**src/rtl/mau_pkg.sv**
```systemverilog
// Shared definitions for the memory access unit: size encodings, FSM states
// and the request alignment rule.
package mau_pkg;

  localparam logic [1:0] SZ_BYTE = 2'b00;
  localparam logic [1:0] SZ_HALF = 2'b01;
  localparam logic [1:0] SZ_WORD = 2'b10;

  typedef enum logic [1:0] {
    IDLE  = 2'b00,
    READ  = 2'b01,
    WRITE = 2'b10,
    RESP  = 2'b11
  } mau_state_t;

  // True when the request cannot be served: an illegal size, or an address
  // that is not naturally aligned for the access width.
  function automatic logic mau_misaligned(input logic [1:0] size,
                                          input logic [1:0] offset);
    logic bad;
    case (size)
      SZ_BYTE: bad = 1'b0;
      SZ_HALF: bad = offset[0];
      SZ_WORD: bad = (offset != 2'b00);
      default: bad = 1'b1;
    endcase
    return bad;
  endfunction

endpackage

```
**src/rtl/mau_lane_align.sv**
```systemverilog
// Little-endian lane steering between a DM word and a sub-word access:
// extracts/extends the addressed lane for loads and splices store data into
// the addressed lane for read-modify-write stores.
module mau_lane_align
  import mau_pkg::*;
#(
  parameter int DATA_W = 32
) (
  input  logic [DATA_W-1:0] word,
  input  logic [1:0]        offset,
  input  logic [1:0]        size,
  input  logic              sgn,
  input  logic [DATA_W-1:0] wdata,
  output logic [DATA_W-1:0] load_val,
  output logic [DATA_W-1:0] merged
);

  logic signed [7:0]  byte_lane;
  logic signed [15:0] half_lane;

  // Select the addressed byte and half from the word.
  always_comb begin
    byte_lane = '0;
    case (offset)
      2'd0: byte_lane = word[7:0];
      2'd1: byte_lane = word[15:8];
      2'd2: byte_lane = word[23:16];
      2'd3: byte_lane = word[31:24];
      default: byte_lane = '0;
    endcase
    half_lane = offset[1] ? word[31:16] : word[15:0];
  end

  // Right-justify the lane and extend it; word loads pass through untouched.
  always_comb begin
    load_val = word;
    case (size)
      SZ_BYTE: load_val = sgn ? {{24{byte_lane[7]}}, byte_lane}
                              : {24'h000000, byte_lane};
      SZ_HALF: load_val = sgn ? {{16{half_lane[15]}}, half_lane}
                              : {16'h0000, half_lane};
      default: load_val = word;
    endcase
  end

  // Overwrite only the addressed lane; the remaining lanes keep DM contents.
  always_comb begin
    merged = word;
    case (size)
      SZ_BYTE: begin
        case (offset)
          2'd0: merged[7:0]   = wdata[7:0];
          2'd1: merged[15:8]  = wdata[7:0];
          2'd2: merged[23:16] = wdata[7:0];
          2'd3: merged[31:24] = wdata[7:0];
          default: merged = word;
        endcase
      end
      SZ_HALF: begin
        if (offset[1]) merged[31:16] = wdata[15:0];
        else           merged[15:0]  = wdata[15:0];
      end
      default: merged = wdata;
    endcase
  end

endmodule

```
**src/rtl/mem_access_unit.sv**
```systemverilog
// Load/store front-end for the word-wide data memory. Accepts one request at
// a time, checks alignment, performs read-modify-write for sub-word stores
// and returns extended load data with a single-cycle response pulse.
module mem_access_unit
  import mau_pkg::*;
#(
  parameter int ADDR_W = 32,
  parameter int DATA_W = 32
) (
  input  logic              clk,
  input  logic              rst_n,
  input  logic              req_valid,
  output logic              req_ready,
  input  logic              req_we,
  input  logic [1:0]        req_size,
  input  logic              req_signed,
  input  logic [ADDR_W-1:0] req_addr,
  input  logic [DATA_W-1:0] req_wdata,
  output logic              rsp_valid,
  output logic [DATA_W-1:0] rsp_rdata,
  output logic              rsp_err,
  output logic [ADDR_W-1:0] dm_addr,
  output logic [DATA_W-1:0] dm_datain,
  output logic              dm_wmem,
  input  logic [DATA_W-1:0] dm_dataout
);

  mau_state_t state, state_next;

  logic              accept;
  logic              req_bad;
  logic [1:0]        offset_q;
  logic [1:0]        size_q;
  logic              we_q;
  logic              sgn_q;
  logic [DATA_W-1:0] wdata_q;
  logic [DATA_W-1:0] word_q;
  logic [DATA_W-1:0] rdata_q;
  logic              err_q;
  logic [ADDR_W-1:0] index_q;
  logic [DATA_W-1:0] load_val;
  logic [DATA_W-1:0] merged;

  assign accept  = req_valid && (state == IDLE);
  assign req_bad = mau_misaligned(req_size, req_addr[1:0]);

  // Lane steering works on the live DM read of the latched index.
  mau_lane_align #(
    .DATA_W (DATA_W)
  ) u_lane_align (
    .word     (dm_dataout),
    .offset   (offset_q),
    .size     (size_q),
    .sgn      (sgn_q),
    .wdata    (wdata_q),
    .load_val (load_val),
    .merged   (merged)
  );

  // State register; reset drops any operation in flight immediately.
  always_ff @(posedge clk or negedge rst_n) begin
    if (!rst_n) state <= IDLE;
    else        state <= state_next;
  end

  // Next-state decode: errors answer directly, word stores skip the read.
  always_comb begin
    state_next = state;
    case (state)
      IDLE: begin
        if (accept) begin
          if (req_bad)                           state_next = RESP;
          else if (req_we && req_size == SZ_WORD) state_next = WRITE;
          else                                   state_next = READ;
        end
      end
      READ:    state_next = we_q ? WRITE : RESP;
      WRITE:   state_next = RESP;
      RESP:    state_next = IDLE;
      default: state_next = IDLE;
    endcase
  end

  // Request capture at accept and DM read capture/merge in READ.
  always_ff @(posedge clk or negedge rst_n) begin
    if (!rst_n) begin
      offset_q <= '0;
      size_q   <= '0;
      we_q     <= 1'b0;
      sgn_q    <= 1'b0;
      wdata_q  <= '0;
      word_q   <= '0;
      rdata_q  <= '0;
      err_q    <= 1'b0;
      index_q  <= '0;
    end else begin
      case (state)
        IDLE: begin
          if (accept) begin
            offset_q <= req_addr[1:0];
            size_q   <= req_size;
            we_q     <= req_we;
            sgn_q    <= req_signed;
            wdata_q  <= req_wdata;
            index_q  <= {2'b00, req_addr[ADDR_W-1:2]};
            err_q    <= req_bad;
            rdata_q  <= '0;
            if (req_we && !req_bad && req_size == SZ_WORD) word_q <= req_wdata;
          end
        end
        READ: begin
          if (we_q) word_q  <= merged;
          else      rdata_q <= load_val;
        end
        default: begin
        end
      endcase
    end
  end

  // Outputs decode straight from state or from registers, so no glitches.
  assign req_ready = (state == IDLE);
  assign rsp_valid = (state == RESP);
  assign dm_wmem   = (state == WRITE);
  assign rsp_rdata = rdata_q;
  assign rsp_err   = err_q;
  assign dm_addr   = index_q;
  assign dm_datain = word_q;

endmodule

```
**config.mk**
```make
export PLATFORM = ihp-sg13g2
export DESIGN_NAME = mem_access_unit
export DESIGN_NICKNAME = d
export VERILOG_FILES = /design/src/rtl/mau_pkg.sv /design/src/rtl/mau_lane_align.sv /design/src/rtl/mem_access_unit.sv
export SDC_FILE = /design/constraint.sdc
export NUM_CORES = 1
export LEC_CHECK = 0
export ABC_AREA = 1
export BUFFER_PORTS_ARGS = -buffer_cell sg13g2_buf_2
export CAP_MARGIN = 30
export CORE_UTILIZATION = 55
export CTS_BUF_LIST = sg13g2_buf_8
export DETAILED_ROUTE_END_ITERATION = 16
export GPL_ROUTABILITY_DRIVEN = 1
export PLACE_DENSITY = 0.9
export SYNTH_ARGS = -nofsm -noshare
export SYNTH_HDL_FRONTEND = slang
export SYNTH_SLANG_ARGS = --single-unit
```
**constraint.sdc**
```tcl
create_clock -name clk -period 1.5 [get_ports clk]
set_clock_uncertainty 0.15 [all_clocks]
set_input_delay 0.225 -clock clk [delete_from_list [all_inputs] [get_ports clk]]
set_output_delay 0.225 -clock clk [all_outputs]
set_load 0.005 [all_outputs]
```
**ihp-sg13g2_excerpts/config.mk**
```make
# Excerpt of ihp-sg13g2/config.mk
# The design's config.mk overrides what is set with ?=.
export DONT_USE_CELLS += \
sg13g2_lgcp_1 \
sg13g2_sighold \
sg13g2_slgcp_1 \
sg13g2_dfrbp_2
export MIN_ROUTING_LAYER    ?= Metal2
export MAX_ROUTING_LAYER    ?= Metal5
```
**ihp-sg13g2_excerpts/tech.lef**
```lef
# Excerpt of ihp-sg13g2/lef/sg13g2_tech.lef
LAYER Metal2
  TYPE ROUTING ;
  DIRECTION VERTICAL ;
  PITCH 0.48 ;
  WIDTH 0.20 ;
END Metal2
LAYER Metal3
  TYPE ROUTING ;
  DIRECTION HORIZONTAL ;
  PITCH 0.42 ;
  WIDTH 0.20 ;
END Metal3
LAYER Metal4
  TYPE ROUTING ;
  DIRECTION VERTICAL ;
  PITCH 0.48 ;
  WIDTH 0.20 ;
END Metal4
LAYER Metal5
  TYPE ROUTING ;
  DIRECTION HORIZONTAL ;
  PITCH 0.42 ;
  WIDTH 0.20 ;
END Metal5
# Excerpt of ihp-sg13g2/lef/sg13g2_stdcell.lef
SITE CoreSite
  CLASS CORE ;
  SIZE 0.48 BY 3.78 ;
END CoreSite
```
**ihp-sg13g2_excerpts/setRC.tcl**
```tcl
# Excerpt of ihp-sg13g2/setRC.tcl
# Resistance in kohm and capacitance in pF, per um of wire. Final timing uses extracted values instead.
set_layer_rc -layer Metal2 -resistance 2.53519E-03 -capacitance 1.69121E-04
set_layer_rc -layer Metal3 -resistance 1.54329E-03 -capacitance 1.82832E-04
set_layer_rc -layer Metal4 -resistance 6.31424E-04 -capacitance 1.66454E-04
set_layer_rc -layer Metal5 -resistance 6.84051E-04 -capacitance 8.57431E-05
set_wire_rc -signal -resistance 2.07259E-03 -capacitance 1.73072E-04
set_wire_rc -clock -resistance 2.48603E-03 -capacitance 1.44812E-04
```
**ihp-sg13g2_excerpts/cells.lib**
```liberty
/* Parts of the Liberty data used for synthesis and timing (excerpt, values as in the source). It
   holds, for a selection of cell families, the type with the most instances after synthesis of the
   first run. It also covers part of the worst setup path after synthesis of the first run. Some of
   that path's arcs have their delay table, with only the index points near the path's slews and
   loads. The other tables are samples, cut to their first index points. Everything else is left
   out. */
/* ihp-sg13g2/lib/sg13g2_stdcell_typ_1p20V_25C.lib */
library (sg13g2_stdcell_typ_1p20V_25C) {
  delay_model : table_lookup;
  capacitive_load_unit (1,pf);
  leakage_power_unit : "1pW";
  time_unit : "1ns";
  voltage_unit : "1V";
  nom_temperature : 25;
  nom_voltage : 1.2;
  operating_conditions (sg13g2_stdcell_typ_1p20V_25C) {
    process : 1;
    temperature : 25;
    voltage : 1.2;
  }
  lu_table_template (TIMING_DELAY_7x7ds1) {
    variable_1 : input_net_transition;
    variable_2 : total_output_net_capacitance;
  }
  power_lut_template (passive_POWER_7x1ds1) {
    variable_1 : input_transition_time;
  }
  cell (sg13g2_buf_8) {
    area : 23.5872;
    pin (X) {
      direction : "output";
      function : "A";
      timing () {
        related_pin : "A";
        timing_sense : positive_unate;
        timing_type : combinational;
        cell_fall (TIMING_DELAY_7x7ds1) {
          index_1 ("0.0186, 0.0966");
          index_2 ("0.001, 0.1872");
          values ( \
            "0.0630408, 0.128584", \
            "0.100198, 0.166951" \
          );
        }
      }
    }
    pin (A) {
      direction : "input";
      capacitance : 0.00856578;
    }
  }
  cell (sg13g2_dfrbpq_1) {
    area : 48.9888;
    cell_leakage_power : 510.516;
    pin (Q) {
      direction : "output";
      function : "IQ";
    }
    pin (CLK) {
      direction : "input";
      capacitance : 0.00276968;
      internal_power () {
        rise_power (passive_POWER_7x1ds1) {
          index_1 ("0.0186, 0.0966, 0.174");
          values ( \
            "0.0110468, 0.0106605, 0.0106869" \
          );
        }
      }
    }
    pin (D) {
      direction : "input";
      capacitance : 0.00141962;
    }
    pin (RESET_B) {
      direction : "input";
      capacitance : 0.00508666;
    }
    ff (IQ,IQN) {
      clear : "RESET_B'";
      clocked_on : "CLK";
      next_state : "D";
    }
  }
  cell (sg13g2_inv_1) {
    area : 5.4432;
    cell_leakage_power : 63.0032;
    pin (Y) {
      direction : "output";
      function : "!(A)";
      timing () {
        related_pin : "A";
        timing_sense : negative_unate;
        timing_type : combinational;
        cell_fall (TIMING_DELAY_7x7ds1) {
          index_1 ("0.0966, 0.174, 0.3294");
          index_2 ("0.001, 0.0234, 0.039");
          values ( \
            "0.0396842, 0.11785, 0.155482", \
            "0.0504068, 0.151895, 0.196172", \
            "0.0639681, 0.20284, 0.259958" \
          );
        }
      }
    }
    pin (A) {
      direction : "input";
      capacitance : 0.00286745;
    }
  }
  cell (sg13g2_nand2_1) {
    area : 7.2576;
    cell_leakage_power : 81.2456;
    pin (Y) {
      direction : "output";
      function : "!(A*B)";
      timing () {
        related_pin : "A";
        timing_sense : negative_unate;
        timing_type : combinational;
        cell_rise (TIMING_DELAY_7x7ds1) {
          index_1 ("0.0186, 0.0966");
          index_2 ("0.001, 0.0234");
          values ( \
            "0.022718, 0.0868603", \
            "0.0437056, 0.129513" \
          );
        }
      }
    }
    pin (A) {
      direction : "input";
      capacitance : 0.00288593;
    }
    pin (B) {
      direction : "input";
      capacitance : 0.00297812;
    }
  }
  cell (sg13g2_nor3_1) {
    area : 9.072;
    pin (Y) {
      direction : "output";
      function : "!(A+B+C)";
      timing () {
        related_pin : "A";
        timing_sense : negative_unate;
        timing_type : combinational;
        cell_rise (TIMING_DELAY_7x7ds1) {
          index_1 ("0.0186, 0.0966");
          index_2 ("0.001, 0.0234");
          values ( \
            "0.0767666, 0.275602", \
            "0.10234, 0.302984" \
          );
        }
      }
    }
    pin (A) {
      direction : "input";
      capacitance : 0.00301098;
    }
    pin (B) {
      direction : "input";
      capacitance : 0.00302226;
    }
    pin (C) {
      direction : "input";
      capacitance : 0.00289876;
    }
  }
  cell (sg13g2_o21ai_1) {
    area : 9.072;
    pin (Y) {
      direction : "output";
      function : "!((A1+A2)*B1)";
      timing () {
        related_pin : "A2";
        timing_sense : negative_unate;
        timing_type : combinational;
        cell_rise (TIMING_DELAY_7x7ds1) {
          index_1 ("0.0186, 0.0966");
          index_2 ("0.001, 0.0234");
          values ( \
            "0.0584838, 0.216364", \
            "0.0878974, 0.251992" \
          );
        }
      }
    }
    pin (A1) {
      direction : "input";
      capacitance : 0.00337155;
    }
    pin (A2) {
      direction : "input";
      capacitance : 0.0033406;
    }
    pin (B1) {
      direction : "input";
      capacitance : 0.00320963;
    }
  }
}
```
==> After elaboration in Yosys (flattened, before gate mapping) <==
Cells that the tools add are included.
{ "word_totals": {"mem_count": 0, "mem_bits_ro": 0, "ff_bits": 135, "out_inout_bits": 100, "input_bits": 103, "elab_cells": 62, "latchBits": 0, "ram_bits": 0} }
{ "op_classes": {"n_shift": 0, "n_mul": 0, "add_sub_neg": 0, "div": 0, "bitwise_logic": 0, "mux": 25, "n_lt_le_gt_ge": 0, "n_reduce_logical": 14, "eq_ne": 13} }
{ "op_table": {"columns": ["cell", "count"], "rows": [
  ["one-hot mux 32 bit (2 select lines)", 4],
  ["2-to-1 mux 32 bit", 7],
  ["2-to-1 mux 16 bit", 3],
  ["2-to-1 mux 8 bit", 4],
  ["one-hot mux 8 bit (4 select lines)", 1],
  ["equality test 2 bit, second input constant", 5],
  ["equality test 2 x 1 -> 1 bit, second input constant", 4],
  ["logical NOT 2 bit", 4],
  ["one-hot mux 2 bit (4 select lines)", 1],
  ["2-to-1 mux 2 bit", 3],
  ["logical AND 1 bit", 4],
  ["!= test 2 x 1 -> 1 bit, second input constant", 2],
  ["!= test 2 bit, second input constant", 2],
  ["AND reduction 4 bit", 1],
  ["nonzero test 2 bit", 2],
  ["one-hot mux 1 bit (3 select lines)", 1],
  ["AND reduction 3 bit", 1],
  ["AND reduction 2 bit", 1],
  ["logical NOT 1 bit", 1],
  ["2-to-1 mux 1 bit", 1]
]} }

==> Logic depth before layout (Yosys ltp) <==
Gate-level depths: netlist of the first run.
{ "depth": {"ltp_word": 8, "ltp_mapped": 11, "depth_no_buf": 8} }

==> Cells and area by module <==
Synthesis of the first run repeated with hierarchy kept, for this count alone.
{ "hier_totals": {"hier_cells": 818, "hier_area_um2": 13322.1} }
{ "by_module_without_submodules": {"columns": ["mod", "n_inst", "seq_area_each_um2", "area_per_inst_um2", "cells_per_inst"], "rows": [
  ["mem_access_unit", 1, 6613.5, 11154.9, 565],
  ["mau_lane_align", 1, 0.0, 2167.2, 253]
]} }

==> Worst setup path before layout of the first run <==
No wires, ideal clock.
{ "synth_timing": {"path_type": "input to register", "from": "input port req_addr[0]", "to": "register word_q[17] (netlist: dm_datain[17])", "cell_stages": 8, "t_arrival_ps": 867, "path_buffers": 2, "path_slack_ps": 363, "path_cell_list": "nor3_1 inv_1 o21ai_1 nand2_2 buf_8 buf_4 nand2_1 nand2_1"} }
{ "synth_via": {"elab_chain_cells": 7} }
{ "synth_rtl": {"columns": ["item", "line", "source"], "rows": [
  ["from (decl)", "mem_access_unit.sv:17", "input logic [ADDR_W-1:0] req_addr,"],
  ["nonzero test 2 bit", "mau_pkg.sv:24", "SZ_WORD: bad = (offset != 2'b00);"],
  ["one-hot mux 1 bit (3 select lines) *", "mau_pkg.sv:21", "case (size)"],
  ["logical NOT 1 bit *", "mem_access_unit.sv:108", "if (req_we && !req_bad && req_size == SZ_WORD) word_q <= req_wdata;"],
  ["logical AND 1 bit * (2 in a row)", "mem_access_unit.sv:108", null],
  ["!= test 2 x 1 -> 1 bit (no source line) *", null, null],
  ["AND reduction 4 bit (no source line) *", null, null],
  ["to (signal assigned)", "mem_access_unit.sv:108", null],
  ["to (signal assigned)", "mem_access_unit.sv:112", "if (we_q) word_q <= merged;"],
  ["to (decl)", "mem_access_unit.sv:37", "logic [DATA_W-1:0] word_q;"]
]} }
Every way passes the cells marked *; elsewhere a longest branch is shown, timed or not.
A chain may end at the register's enable or synchronous reset.

==> Worst setup path in the final report of the first run <==
{ "layout_timing": {"from": "input port req_we", "to": "register word_q[0] (netlist: dm_datain[0])"} }
{ "layout_via": {"elab_chain_cells": 4} }
{ "layout_rtl": {"columns": ["item", "line", "source"], "rows": [
  ["from (decl)", "mem_access_unit.sv:14", "input logic req_we,"],
  ["logical AND 1 bit (2 in a row)", "mem_access_unit.sv:108", null],
  ["!= test 2 x 1 -> 1 bit (no source line)", null, null],
  ["AND reduction 4 bit (no source line)", null, null]
]} }
No other way between the ends.

==> Cells and area after synthesis of the first run, for the excerpt's cell types <==
{ "synth_cell_usage": {"columns": ["cell", "count", "total_area_um2"], "rows": [
  ["nand2_1", 249, 1807.1],
  ["dfrbpq_1", 135, 6613.5],
  ["inv_1", 77, 419.1],
  ["o21ai_1", 75, 680.4],
  ["buf_8", 15, 353.8],
  ["nor3_1", 3, 27.2],
  ["types not in the excerpt (19)", 296, 3120.0],
  ["total", 850, 13021.2]
]} }

==> Cell delays on the worst setup path before layout of the first run <==
No wires, ideal clock.
{ "synth_launch": {"path_type": "input to register", "port_arrival_ns": 0.2250} }
{ "synth_arcs": {"columns": ["cell", "arc", "edges", "in_slew_ns", "load_cap_pF", "arc_delay_ns"], "rows": [
  ["nor3_1", "A->Y", "fall->rise", 0.0000, 0.0059, 0.1142],
  ["inv_1", "A->Y", "rise->fall", 0.1117, 0.0032, 0.0497],
  ["o21ai_1", "A2->Y", "fall->rise", 0.0335, 0.0087, 0.1186],
  ["nand2_2", "A->Y", "rise->fall", 0.1227, 0.0145, 0.0909],
  ["buf_8", "A->X", "fall->fall", 0.0712, 0.0483, 0.1050],
  ["buf_4", "A->X", "fall->fall", 0.0350, 0.0284, 0.0894],
  ["nand2_1", "A->Y", "fall->rise", 0.0368, 0.0031, 0.0341],
  ["nand2_1", "B->Y", "rise->fall", 0.0291, 0.0014, 0.0402]
]} }
{ "synth_path_end": {"t_arrival_ns": 0.8670, "required_ns": 1.2304, "path_slack_ns": 0.3634} }

==> run summary, run 1 <==
Yosys warning count - 1
CP endpoint kind - flop
worst path cell trace - dlygate4sd3_1, buf_2, nand3_1, o21ai_1, nand2_2, buf_2, buf_4, nor2b_1, a22oi_1
final instance area - 17400 µm²
antenna cell count - 0
Int Pwr - 12100 µW
Final Hold Viols - 0
failing checks - fanout limit
Worst Path Required - 1.53 ns
drt drc - 0
hold depth - 3
status - complete, but fails checks
Top Ports - 203
core area - 23200 µm²
max incr delay on CP - 0.35 ns
slew margin rel. - 0.878
Skew-Pair Late Insertion Delay - 0.30 ns
crit path kind - primary input to flop
Static Leak - 0.524 µW
number of DRC markers in iteration 0 - 679
root buf cell - buf_8
Top cell by count, worst path - buf_2
largest net degree at the start of global routing - 17
utilization of the core after routing - 0.751
Critical Path AT - 1.46 ns
synthesized area - 13000 µm²
synthesis-to-layout area growth - 33.9%
share of cells above drive strength 1 - 0.260
r2r startpoint - offset_q[1]$_DFFE_PN0P_
Peak VDD IR - 25700 µV
clock-pin slew on the worst setup and hold paths - 0.02 ns
overflow left after global routing - 0
Placed Area - 15200 µm²
wire per inst - 29.7 µm
max-slew violation count - 0
Nets - 1333
startpoint types - primary input
Comb pwr share - 0.323
Endpoint, Worst Hold - offset_q[1]$_DFFE_PN0P_
Avg Vias per Cell - 6.19
synthesized area per cell - 15.3 µm²
hold path startpoint - req_addr[1]
GPL Wtd Cong - 0.618
Yosys reg bits - 135
Clock Sinks - 135
most common cell after layout, fill and taps aside - nand2_1
Die X - 189 µm
vias in the first global route - 7472
post-route ant nets - 0
worst-path fanout max - 8
GRT Resource Usage Total - 0.135
Worst-Margin Slew - 0.305 ns
Initial Util - 0.561
critical path's slowest cell - dlygate4sd3_1
First-pass DRT Iterations - 5
htree depth - 5
FF-to-FF path depth - 8
Die Area - 35700 µm²
DRT Wirelength - 36.7 mm
Top FF cell, synth - dfrbpq_1
NetSw - 5070 µW
reg2reg end - dm_datain[16]$_DFFE_PN0P_
Placement Rows - 40
Sequential Power Share - 0.464
Pwr Total - 17200 µW
cells after synthesis - 850
initial antenna violation count - 0
Peak Freq - 699 MHz
sequential fraction of the synthesis area - 0.508
first-pass GRT wire length - 54.4 mm
pwr/cell area - 984 nW/µm²
number of port buffers - 200
Tapcells - 0
commonest cells after routing, fill and taps aside - nand2_1, buf_2, dfrbpq_1, inv_1, buf_1
Metal4 wire length - 3.21 mm
maximum buffer depth of the clock tree - 3
Clock power frac - 0.213
hold crit path type - primary input to flop
worst reg-to-reg setup slack - 0.11 ns
max-fanout violation count - 1
RSZ-0062 raised after global routing - false
Setup WS post-layout - 0.0697 ns
Setup TNS Final - 0 ns
Switching Fraction - 0.295
CTS buffer count - 49
pre-CTS setup slack - 0.0350 ns
Final HPWL DP - 25.6 mm
fin crit period - 1.43 ns
period utilization - 0.954
library cells used by synthesis - 25
Vias - 7648
WL Metal2 - 18.2 mm
DR WL Metal3 - 15.2 mm
# setup viols final - 0
Max-cap violations - 0
die height - 189 µm
number of setup buffers added after CTS - 0
CTS tree - built
[area by class of cell]
cell class	instances	area, µm²
sequential	135	6610
fill	928	5780
clock inverter	7	38.1
tie	2	14.5
timing repair buffer	381	3940
multi-input combinational	577	5200
clock buffer	49	1160
inverter	84	481
[timing repair]
action	4_1_cts	5_1_grt
endpoints found under the hold margin	64	1
hold buffers	64	1
endpoints found under the setup margin	0	15
gates resized for setup	0	7
[routing by layer]
layer | track usage | share of wire | vias up
Metal4 | 0.0174 | 0.088 | 2
Metal5 | 0 | 0.00035 | -
Metal2 | 0.346 | 0.50 | 3584
Metal3 | 0.195 | 0.41 | 431
Metal1 | - | - | 3631
[metrics by stage]
step                      instances  hold slack (ns)
after floorplan                 851            0.118
after CTS                      1234          0.00139
after detailed placement       1114            0.131
after global routing           1235           0.0147
after global placement         1114            0.129
final                          1235          0.00510
[cell families (layout without fill, tap and decap cells)]
| family | count (synthesis) | in the layout | synth area share |
|---|---|---|---|
| buffers and inverters | 137 | 521 | 0.0928 |
| flip-flops | 135 | 135 | 0.508 |
| other | 1 | 2 | 0.000557 |
| multiplexers | 34 | 34 | 0.0474 |
| AND/OR/NAND/NOR | 371 | 371 | 0.224 |
| AO/OA/AOI/OAI | 172 | 172 | 0.127 |
[registers in the layout, summed over array words and instances (netlist names)]
signal	cells
dm_addr	30
dm_datain	32
offset_q	2
rsp_err	1
rsp_rdata	32
sgn_q	1
size_q	2
state	2
wdata_q	32
we_q	1
[synth_stat cells, drive strengths merged (8+ instances only)]
cell,count,area share
nor2,29,0.018
a21oi,73,0.054
buf,53,0.056
nand3,49,0.034
nand2,259,0.15
nand4,8,0.0067
dfrbpq,135,0.51
inv,84,0.037
mux2,34,0.047
a22oi,21,0.017
o21ai,75,0.052
nor2b,16,0.011
[worst max-delay path by stage]
| stage | cells after the start | end | start |
|---|---|---|---|
| CTS | 8 | rsp_rdata[26]$_DFFE_PN0P_ | size_q[1]$_DFFE_PN0P_ |
| detailed placement | 9 | dm_datain[6]$_DFFE_PN0P_ | req_addr[0] |
| floorplan | 8 | dm_datain[17]$_DFFE_PN0P_ | req_addr[0] |
| global route | 9 | dm_datain[9]$_DFFE_PN0P_ | req_we |
| global placement | 9 | dm_datain[14]$_DFFE_PN0P_ | req_addr[0] |
| finish | 9 | dm_datain[0]$_DFFE_PN0P_ | req_we |
[power by group through the flow]
stage	Combinational (µW)	Clock, µW	Sequential (µW)
2_1_floorplan	3300	0	7740
3_3_place_gp	5080	0	7870
3_5_place_dp	5210	0	7900
4_1_cts	5370	3620	7890
5_1_grt	6080	3820	8060
6_report	5540	3660	7950
[critical path: cells and delay by family]
kind,cells,cell delay (ns)
simple gates,3,0.32
buf+inv,4,0.69
compound gates,2,0.21
Power figures use the tool's default switching activity.
==> inputs of run 2 (changes only) <==
Settings changed: SYNTH_HIERARCHICAL from default to 1.
==> run 2 against run 1 <==
Net effect: the flow still finishes with violations (fanout limit); synthesized area grew 2.3%; critical path depth grew 2; die area grew 1.9%; sequential share of layout area shrank 0.69 points; critical endpoint is now dm_datain[2]$_DFFE_PN0P_; highest routed layer unchanged.
==> run summary, run 2 <==
hold crit path type - primary input to flop
root buf cell - buf_8
library cells used by synthesis - 24 (-4.0%)
CTS tree - built
Metal3 GRT Util - 0.201 (+0.00576)
CTS buffer count - 49 (unchanged)
vias in the first global route - 7425 (-0.63%)
critical path's slowest cell - dfrbpq_1
final cell count without fillers - 1211 (-1.9%)
number of DRC markers in iteration 0 - 652 (-4.0%)
DRT Wirelength - 34.6 mm (-5.6%)
Endpoint, Worst Hold - state[0]$_DFFE_PN0P_
worst path cell trace - inv_1, nor2_1, nand2_1, nand2_2, buf_1, nand2_1, o21ai_1, inv_1, o21ai_1, nand3_1, nand2_2
post-route ant nets - 0 (unchanged)
core area - 23400 µm² (+0.94%)
failing checks - fanout limit
Switching Fraction - 0.300 (+0.00500)
GR Layer Usage Metal4 - 0.00246 (-0.0149)
Final Hold Viols - 0 (unchanged)
FF-to-FF path depth - 11 (+3)
share of cells above drive strength 1 - 0.308 (+0.0481)
dpl cells - 1084 (-2.7%)
Peak Freq - 691 MHz (-1.2%)
status - complete, but fails checks
slew margin rel. - 0.905 (+0.0269)
hold depth - 3 (unchanged)
Clock power frac - 0.201 (-0.012)
max-slew violation count - 0 (unchanged)
Comb pwr share - 0.346 (+0.023)
initial antenna violation count - 0 (unchanged)
worst path bufs/invs - 3 (-1)
worst reg-to-reg setup slack - 0.05 ns (-0.06 ns)
synthesized area per cell - 16.3 µm² (+6.3%)
die height - 191 µm (+0.94%)
max-fanout violation count - 1 (unchanged)
WL Metal2 - 17.2 mm (-5.7%)
xor/xnor share of the synthesized area - 0 (unchanged)
Yosys warning count - 4 (+3)
Worst Path Required - 1.54 ns (about the same)
Placement Rows - 40 (unchanged)
GRT Resource Usage Total - 0.126 (-0.00856)
synthesized area - 13300 µm² (+2.3%)
top cell type's share of synthesized area - 0.496 (-0.0115)
Worst-Margin Slew - 0.238 ns (-0.0674 ns)
antenna cell count - 0 (unchanged)
most frequent cells after synthesis - nand2_1, dfrbpq_1, o21ai_1
largest cells by area after synthesis - dfrbpq_1, nand2_1, mux2_1
mux cell area share after synthesis - 0.0940 (+0.0466)
overflow left after global routing - 0 (unchanged)
Metal4 wire length - 1.96 mm (-39%)
DR WL Metal3 - 15.4 mm (+1.4%)
pwr/cell area - 1010 nW/µm² (+2.9%)
Avg Vias per Cell - 6.07 (-2.0%)
number of port buffers - 200 (unchanged)
r2r startpoint - offset_q[0]$_DFFE_PN0P_
NetSw - 5400 µW (+6.6%)
largest family of logic cells by synthesized area - simple AND/OR/NAND/NOR gates
wire per inst - 28.6 µm (-3.8%)
RSZ-0062 raised after global routing - false
first-pass GRT wire length - 52.2 mm (-4.0%)
synthesis-to-layout area growth - 33.4%
Nets - 1309 (-1.8%)
GRT Metal2 Usage - 0.314 (-0.0322)
# setup viols final - 0 (unchanged)
max incr delay on CP - 0.24 ns (-0.11 ns)
Vias - 7348 (-3.9%)
Skew-Pair Late Insertion Delay - 0.31 ns (about the same)
Final HPWL DP - 25.6 mm (about the same)
CP delay by family, top - simple AND/OR/NAND/NOR gates
htree depth - 5 (unchanged)
busiest grt layer - Metal2
Max-cap violations - 0 (unchanged)
commonest cells after routing, fill and taps aside - buf_2, nand2_1, dfrbpq_1, o21ai_1, buf_1
Top Ports - 203 (unchanged)
sequential fraction of the synthesis area - 0.496 (-0.0115)
Critical Path AT - 1.49 ns (+0.03 ns)
period utilization - 0.965 (+0.0113)
Top FF cell, synth - dfrbpq_1
post-synth top area cell - dfrbpq_1
Int Pwr - 12600 µW (+4.1%)
fin crit period - 1.45 ns (+0.0169 ns)
Initial Util - 0.568 (+0.00764)
Static Leak - 0.525 µW (+0.21%)
clock-pin slew on the worst setup and hold paths - 0.03 ns (about the same)
simple-gate share of the synthesized area - 0.232 (+0.00746)
Compound-Gate Fraction of Synth Area - 0.0920 (-0.0349)
First-pass DRT Iterations - 5 (unchanged)
Peak VDD IR - 22300 µV (-13%)
maximum buffer depth of the clock tree - 3 (unchanged)
Sequential Power Share - 0.453 (-0.011)
drt drc - 0 (unchanged)
hold path startpoint - req_valid
reg2reg end - dm_datain[2]$_DFFE_PN0P_
GPL Wtd Cong - 0.554 (-10%)
Setup TNS Final - 0 ns (unchanged)
largest net degree at the start of global routing - 17 (unchanged)
cells after synthesis - 818 (-3.8%)
count leader, synth - nand2_1
Die Area - 36300 µm² (+1.9%)
CP endpoint kind - flop
Die X - 191 µm (+0.94%)
Clock Sinks - 135 (unchanged)
Tapcells - 0 (unchanged)
startpoint types - flop
most common cell after layout, fill and taps aside - buf_2
crit path kind - flop to flop
worst-path fanout max - 7 (-1)
Yosys reg bits - 135 (unchanged)
==> run 2: cell count changes after synthesis, moves of 15 or more <==
cell and delta:
nand2_1 -41, nand3_1 +19, nand2_2 +59, inv_1 -15, mux2_1 +35, nor2_1 -15, a21oi_1 -52
==> run 2: final cells by class <==
cell class | count | area [µm²]
Clock buffer | 49 | 1160
Timing Repair Buffer | 388 | 4010
Fill cell | 947 | 5670
Multi-Input combinational cell | 565 | 5570
Inverter | 65 | 367
Sequential cell | 135 | 6620
Clock inverter | 7 | 38.1
Tie cell | 2 | 14.5
==> run 2: routing by layer <==
| layer | part of all wire | up-vias |
|---|---|---|
| Metal5 | 0.00098 | - |
| Metal4 | 0.057 | 4 |
| Metal3 | 0.45 | 339 |
| Metal2 | 0.50 | 3414 |
| Metal1 | - | 3591 |
==> run 2: worst max-delay path by stage <==
stage | end | slack (ns) | start | cells after the start
final | dm_datain[2]$_DFFE_PN0P_ | 0.05 | offset_q[0]$_DFFE_PN0P_ | 11
after global routing | rsp_rdata[31]$_DFFE_PN0P_ | 0.001 | size_q[1]$_DFFE_PN0P_ | 9
after CTS | dm_datain[10]$_DFFE_PN0P_ | 0.02 | size_q[0]$_DFFE_PN0P_ | 9
after detailed placement | dm_datain[10]$_DFFE_PN0P_ | 0.006 | size_q[0]$_DFFE_PN0P_ | 9
after global placement | rsp_rdata[31]$_DFFE_PN0P_ | 0.08 | offset_q[1]$_DFFE_PN0P_ | 11
after floorplan | dm_datain[13]$_DFFE_PN0P_ | 0.18 | size_q[1]$_DFFE_PN0P_ | 11
==> run 2: metrics by stage <==
stage	utilization	setup slack (ns)	instance area (µm²)	total power (µW)	hold slack [ns]
4_1_cts	0.756	0.0175	17700	17800	0.0287
6_report	0.758	0.0529	17800	18000	0.0403
3_5_place_dp	0.658	0.00557	15400	14000	0.127
5_1_grt	0.758	0.00120	17800	18900	0.0404
2_1_floorplan	-	0.185	13300	11900	0.124
3_3_place_gp	0.658	0.0827	15400	13800	0.126
==> run 2: cells by family after synthesis <==
family / Yosys count
buf+inv: 117
simple gates: 367
mux: 69
other cells: 1
compound gates: 129
flops: 135
==> run 2: tightest hold or removal path, delay by kind of cell <==
family | cells | cell delay (ns)
compound gates | 1 | 0.09
buf+inv | 2 | 0.15
==> run 2: what timing repair did <==
item | 4_1_cts | 5_1_grt
hold endpoints to repair | 68 | 0
setup buffers | 0 | 3
resized for setup | 0 | 11
setup endpoints to repair | 0 | 37
hold buffers | 68 | 0
==> run 2: power groups by stage <==
| stage | logic, µW | clock network [µW] | registers, µW |
|---|---|---|---|
| after global routing | 6800 | 3790 | 8260 |
| after CTS | 6070 | 3600 | 8110 |
| after floorplan | 4020 | 0 | 7900 |
| after detailed placement | 5890 | 0 | 8130 |
| final | 6220 | 3610 | 8150 |
| after global placement | 5730 | 0 | 8080 |
==> inputs of run 3 (changes only) <==
Clock period 1.5 ns to 1.57 ns, I/O delays scaled along.
==> run 3 against run 2 <==
Net effect: the run still ends with fanout limit unresolved; combinational power shrank 5.5%; sequential share of layout area grew 0.23 points; critical path type unchanged; clock power shrank 5%; highest routed layer unchanged; largest power group unchanged.
==> run summary, run 3 (synthesis results as in run 2) <==
status - complete, but fails checks
failing checks - fanout limit
Metal4 wire length - 2.26 mm (+16%)
first-pass GRT wire length - 51.8 mm (-0.84%)
Avg Vias per Cell - 6.01 (-0.94%)
hold depth - 3 (unchanged)
number of DRC markers in iteration 0 - 692 (+6.1%)
initial antenna violation count - 0 (unchanged)
post-route ant nets - 0 (unchanged)
Multi-input gate area - 5570 µm² (about the same)
Endpoint, Worst Hold - state[0]$_DFFE_PN0P_
CTS tree - built
vias in the first global route - 7273 (-2.0%)
CP endpoint kind - flop
Critical Path AT - 1.53 ns (+0.04 ns)
max-fanout violation count - 1 (unchanged)
Initial Util - 0.568 (unchanged)
Final Hold Viols - 0 (unchanged)
most common cell after layout, fill and taps aside - buf_2
die height - 191 µm (unchanged)
pre-CTS setup slack - 0.0645 ns (+0.0590 ns)
Final HPWL DP - 25.9 mm (+1.3%)
Nets - 1310 (+0.076%)
Register Area - 6620 µm² (about the same)
crit path kind - flop to flop
drt drc - 0 (unchanged)
root buf cell - buf_8
Die X - 191 µm (unchanged)
Die Area - 36300 µm² (unchanged)
synthesis-to-layout area growth - 32.5%
startpoint types - flop
reg2reg end - dm_datain[5]$_DFFE_PN0P_
GPL Wtd Cong - 0.572 (+3.1%)
antenna cell count - 0 (unchanged)
WL Metal2 - 17.2 mm (+0.12%)
r2r startpoint - size_q[1]$_DFFE_PN0P_
Vias - 7285 (-0.86%)
Setup WS post-layout - 0.0704 ns (+0.0175 ns)
largest net degree at the start of global routing - 17 (unchanged)
final instance area - 17700 µm² (-0.65%)
Placed Area - 15300 µm² (-0.72%)
Setup TNS Final - 0 ns (unchanged)
WHS - 0.0382 ns (-0.00204 ns)
pwr/cell area - 968 nW/µm² (-4.3%)
Skew-Pair Late Insertion Delay - 0.30 ns (about the same)
clock-pin slew on the worst setup and hold paths - 0.03 ns (about the same)
period utilization - 0.955 (-0.00957)
hold crit path type - primary input to flop
worst reg-to-reg setup slack - 0.07 ns (+0.02 ns)
htree depth - 5 (unchanged)
Max-cap violations - 0 (unchanged)
Peak VDD IR - 13600 µV (-39%)
FF-to-FF path depth - 9 (-2)
hold path startpoint - req_valid
Peak Freq - 667 MHz (-3.5%)
Tapcells - 0 (unchanged)
DR WL Metal3 - 14.8 mm (-4.1%)
fin crit period - 1.50 ns (+0.0525 ns)
slew margin rel. - 0.892 (-0.0131)
Placement Rows - 40 (unchanged)
GRT Resource Usage Total - 0.126 (-0.000539)
wire per inst - 28.4 µm (-0.79%)
First-pass DRT Iterations - 5 (unchanged)
Worst-Margin Slew - 0.271 ns (+0.0328 ns)
overflow left after global routing - 0 (unchanged)
fill count - 970 (+2.4%)
max-slew violation count - 0 (unchanged)
Static Leak - 0.522 µW (-0.53%)
number of port buffers - 200 (unchanged)
share of cells above drive strength 1 - 0.292 (-0.0159)
Clock Sinks - 135 (unchanged)
DRT Wirelength - 34.4 mm (-0.71%)
Top Ports - 203 (unchanged)
# setup viols final - 0 (unchanged)
worst-path fanout max - 8 (+1)
commonest cells after routing, fill and taps aside - buf_2, nand2_1, dfrbpq_1, buf_1, o21ai_1
CTS buffer count - 49 (unchanged)
Worst Path Required - 1.60 ns (+0.06 ns)
core area - 23400 µm² (unchanged)
maximum buffer depth of the clock tree - 3 (unchanged)
run 3: cell count changes in the layout (fill, tap and decap cells not counted):
cell and delta:
buf_1 +18, nand2_2 -1, buf_2 -11, dfrbpq_1 +1, nand2_1 +1, buf_8 -6
dfrbpq_2 -1
run 3: worst max-delay path by stage:
| stage | depth (start not counted) | end | start |
|---|---|---|---|
| after floorplan | 11 | dm_datain[13]$_DFFE_PN0P_ | size_q[1]$_DFFE_PN0P_ |
| after detailed placement | 11 | dm_datain[20]$_DFFE_PN0P_ | size_q[0]$_DFFE_PN0P_ |
| final | 9 | dm_datain[5]$_DFFE_PN0P_ | size_q[1]$_DFFE_PN0P_ |
| after CTS | 9 | dm_datain[13]$_DFFE_PN0P_ | size_q[0]$_DFFE_PN0P_ |
| after global placement | 9 | dm_datain[13]$_DFFE_PN0P_ | size_q[0]$_DFFE_PN0P_ |
| after global routing | 11 | rsp_rdata[25]$_DFFE_PN0P_ | offset_q[1]$_DFFE_PN0P_ |
run 3: timing repair:
action                                  in CTS  in global routing
resized for setup                            0                  5
setup buffers                                0                  4
hold buffers                                68                  0
endpoints found under the hold margin       68                  0
endpoints found under the setup margin       0                 29
run 3: per-layer routing:
metal / part of all wire / vias to the layer above / global-route usage
Metal1: - / 3602 / -
Metal2: 0.50 / 3318 / 0.316
Metal3: 0.43 / 348 / 0.192
Metal4: 0.066 / 17 / 0.00971
Metal5: 0.0027 / - / 0
run 3: power breakdown:
| group | internal (µW) | switching [µW] |
|---|---|---|
| combinational | 2690 | 3180 |
| sequential | 6980 | 798 |
| clock | 2290 | 1140 |
| total | 12000 | 5120 |
run 3: critical path, stage by stage, from the launching register on:
cell and delay [ns]:
dfrbpq_1 0.28, nor2_1 0.10, nand2_1 0.09, nand2_2 0.13, buf_2 0.16, mux2_1 0.15, inv_1 0.03, o21ai_1 0.10
nand3_1 0.14, nand2_2 0.05
run 3: final cells by class:
type                       count  area share
clock inverter                 7     0.00216
inverter                      65      0.0208
multi-input combinational    565       0.315
sequential                   135       0.375
clock buffer                  49      0.0655
tie                            2    0.000822
timing repair buffer         389       0.221
run 3: per-stage QoR:
| step | instances | util | power, µW |
|---|---|---|---|
| after floorplan | 819 | - | 11400 |
| final | 1212 | 0.753 | 17100 |
| after global routing | 1212 | 0.753 | 18000 |
| after CTS | 1208 | 0.751 | 16900 |
| after detailed placement | 1084 | 0.653 | 13300 |
| after global placement | 1084 | 0.653 | 13100 |
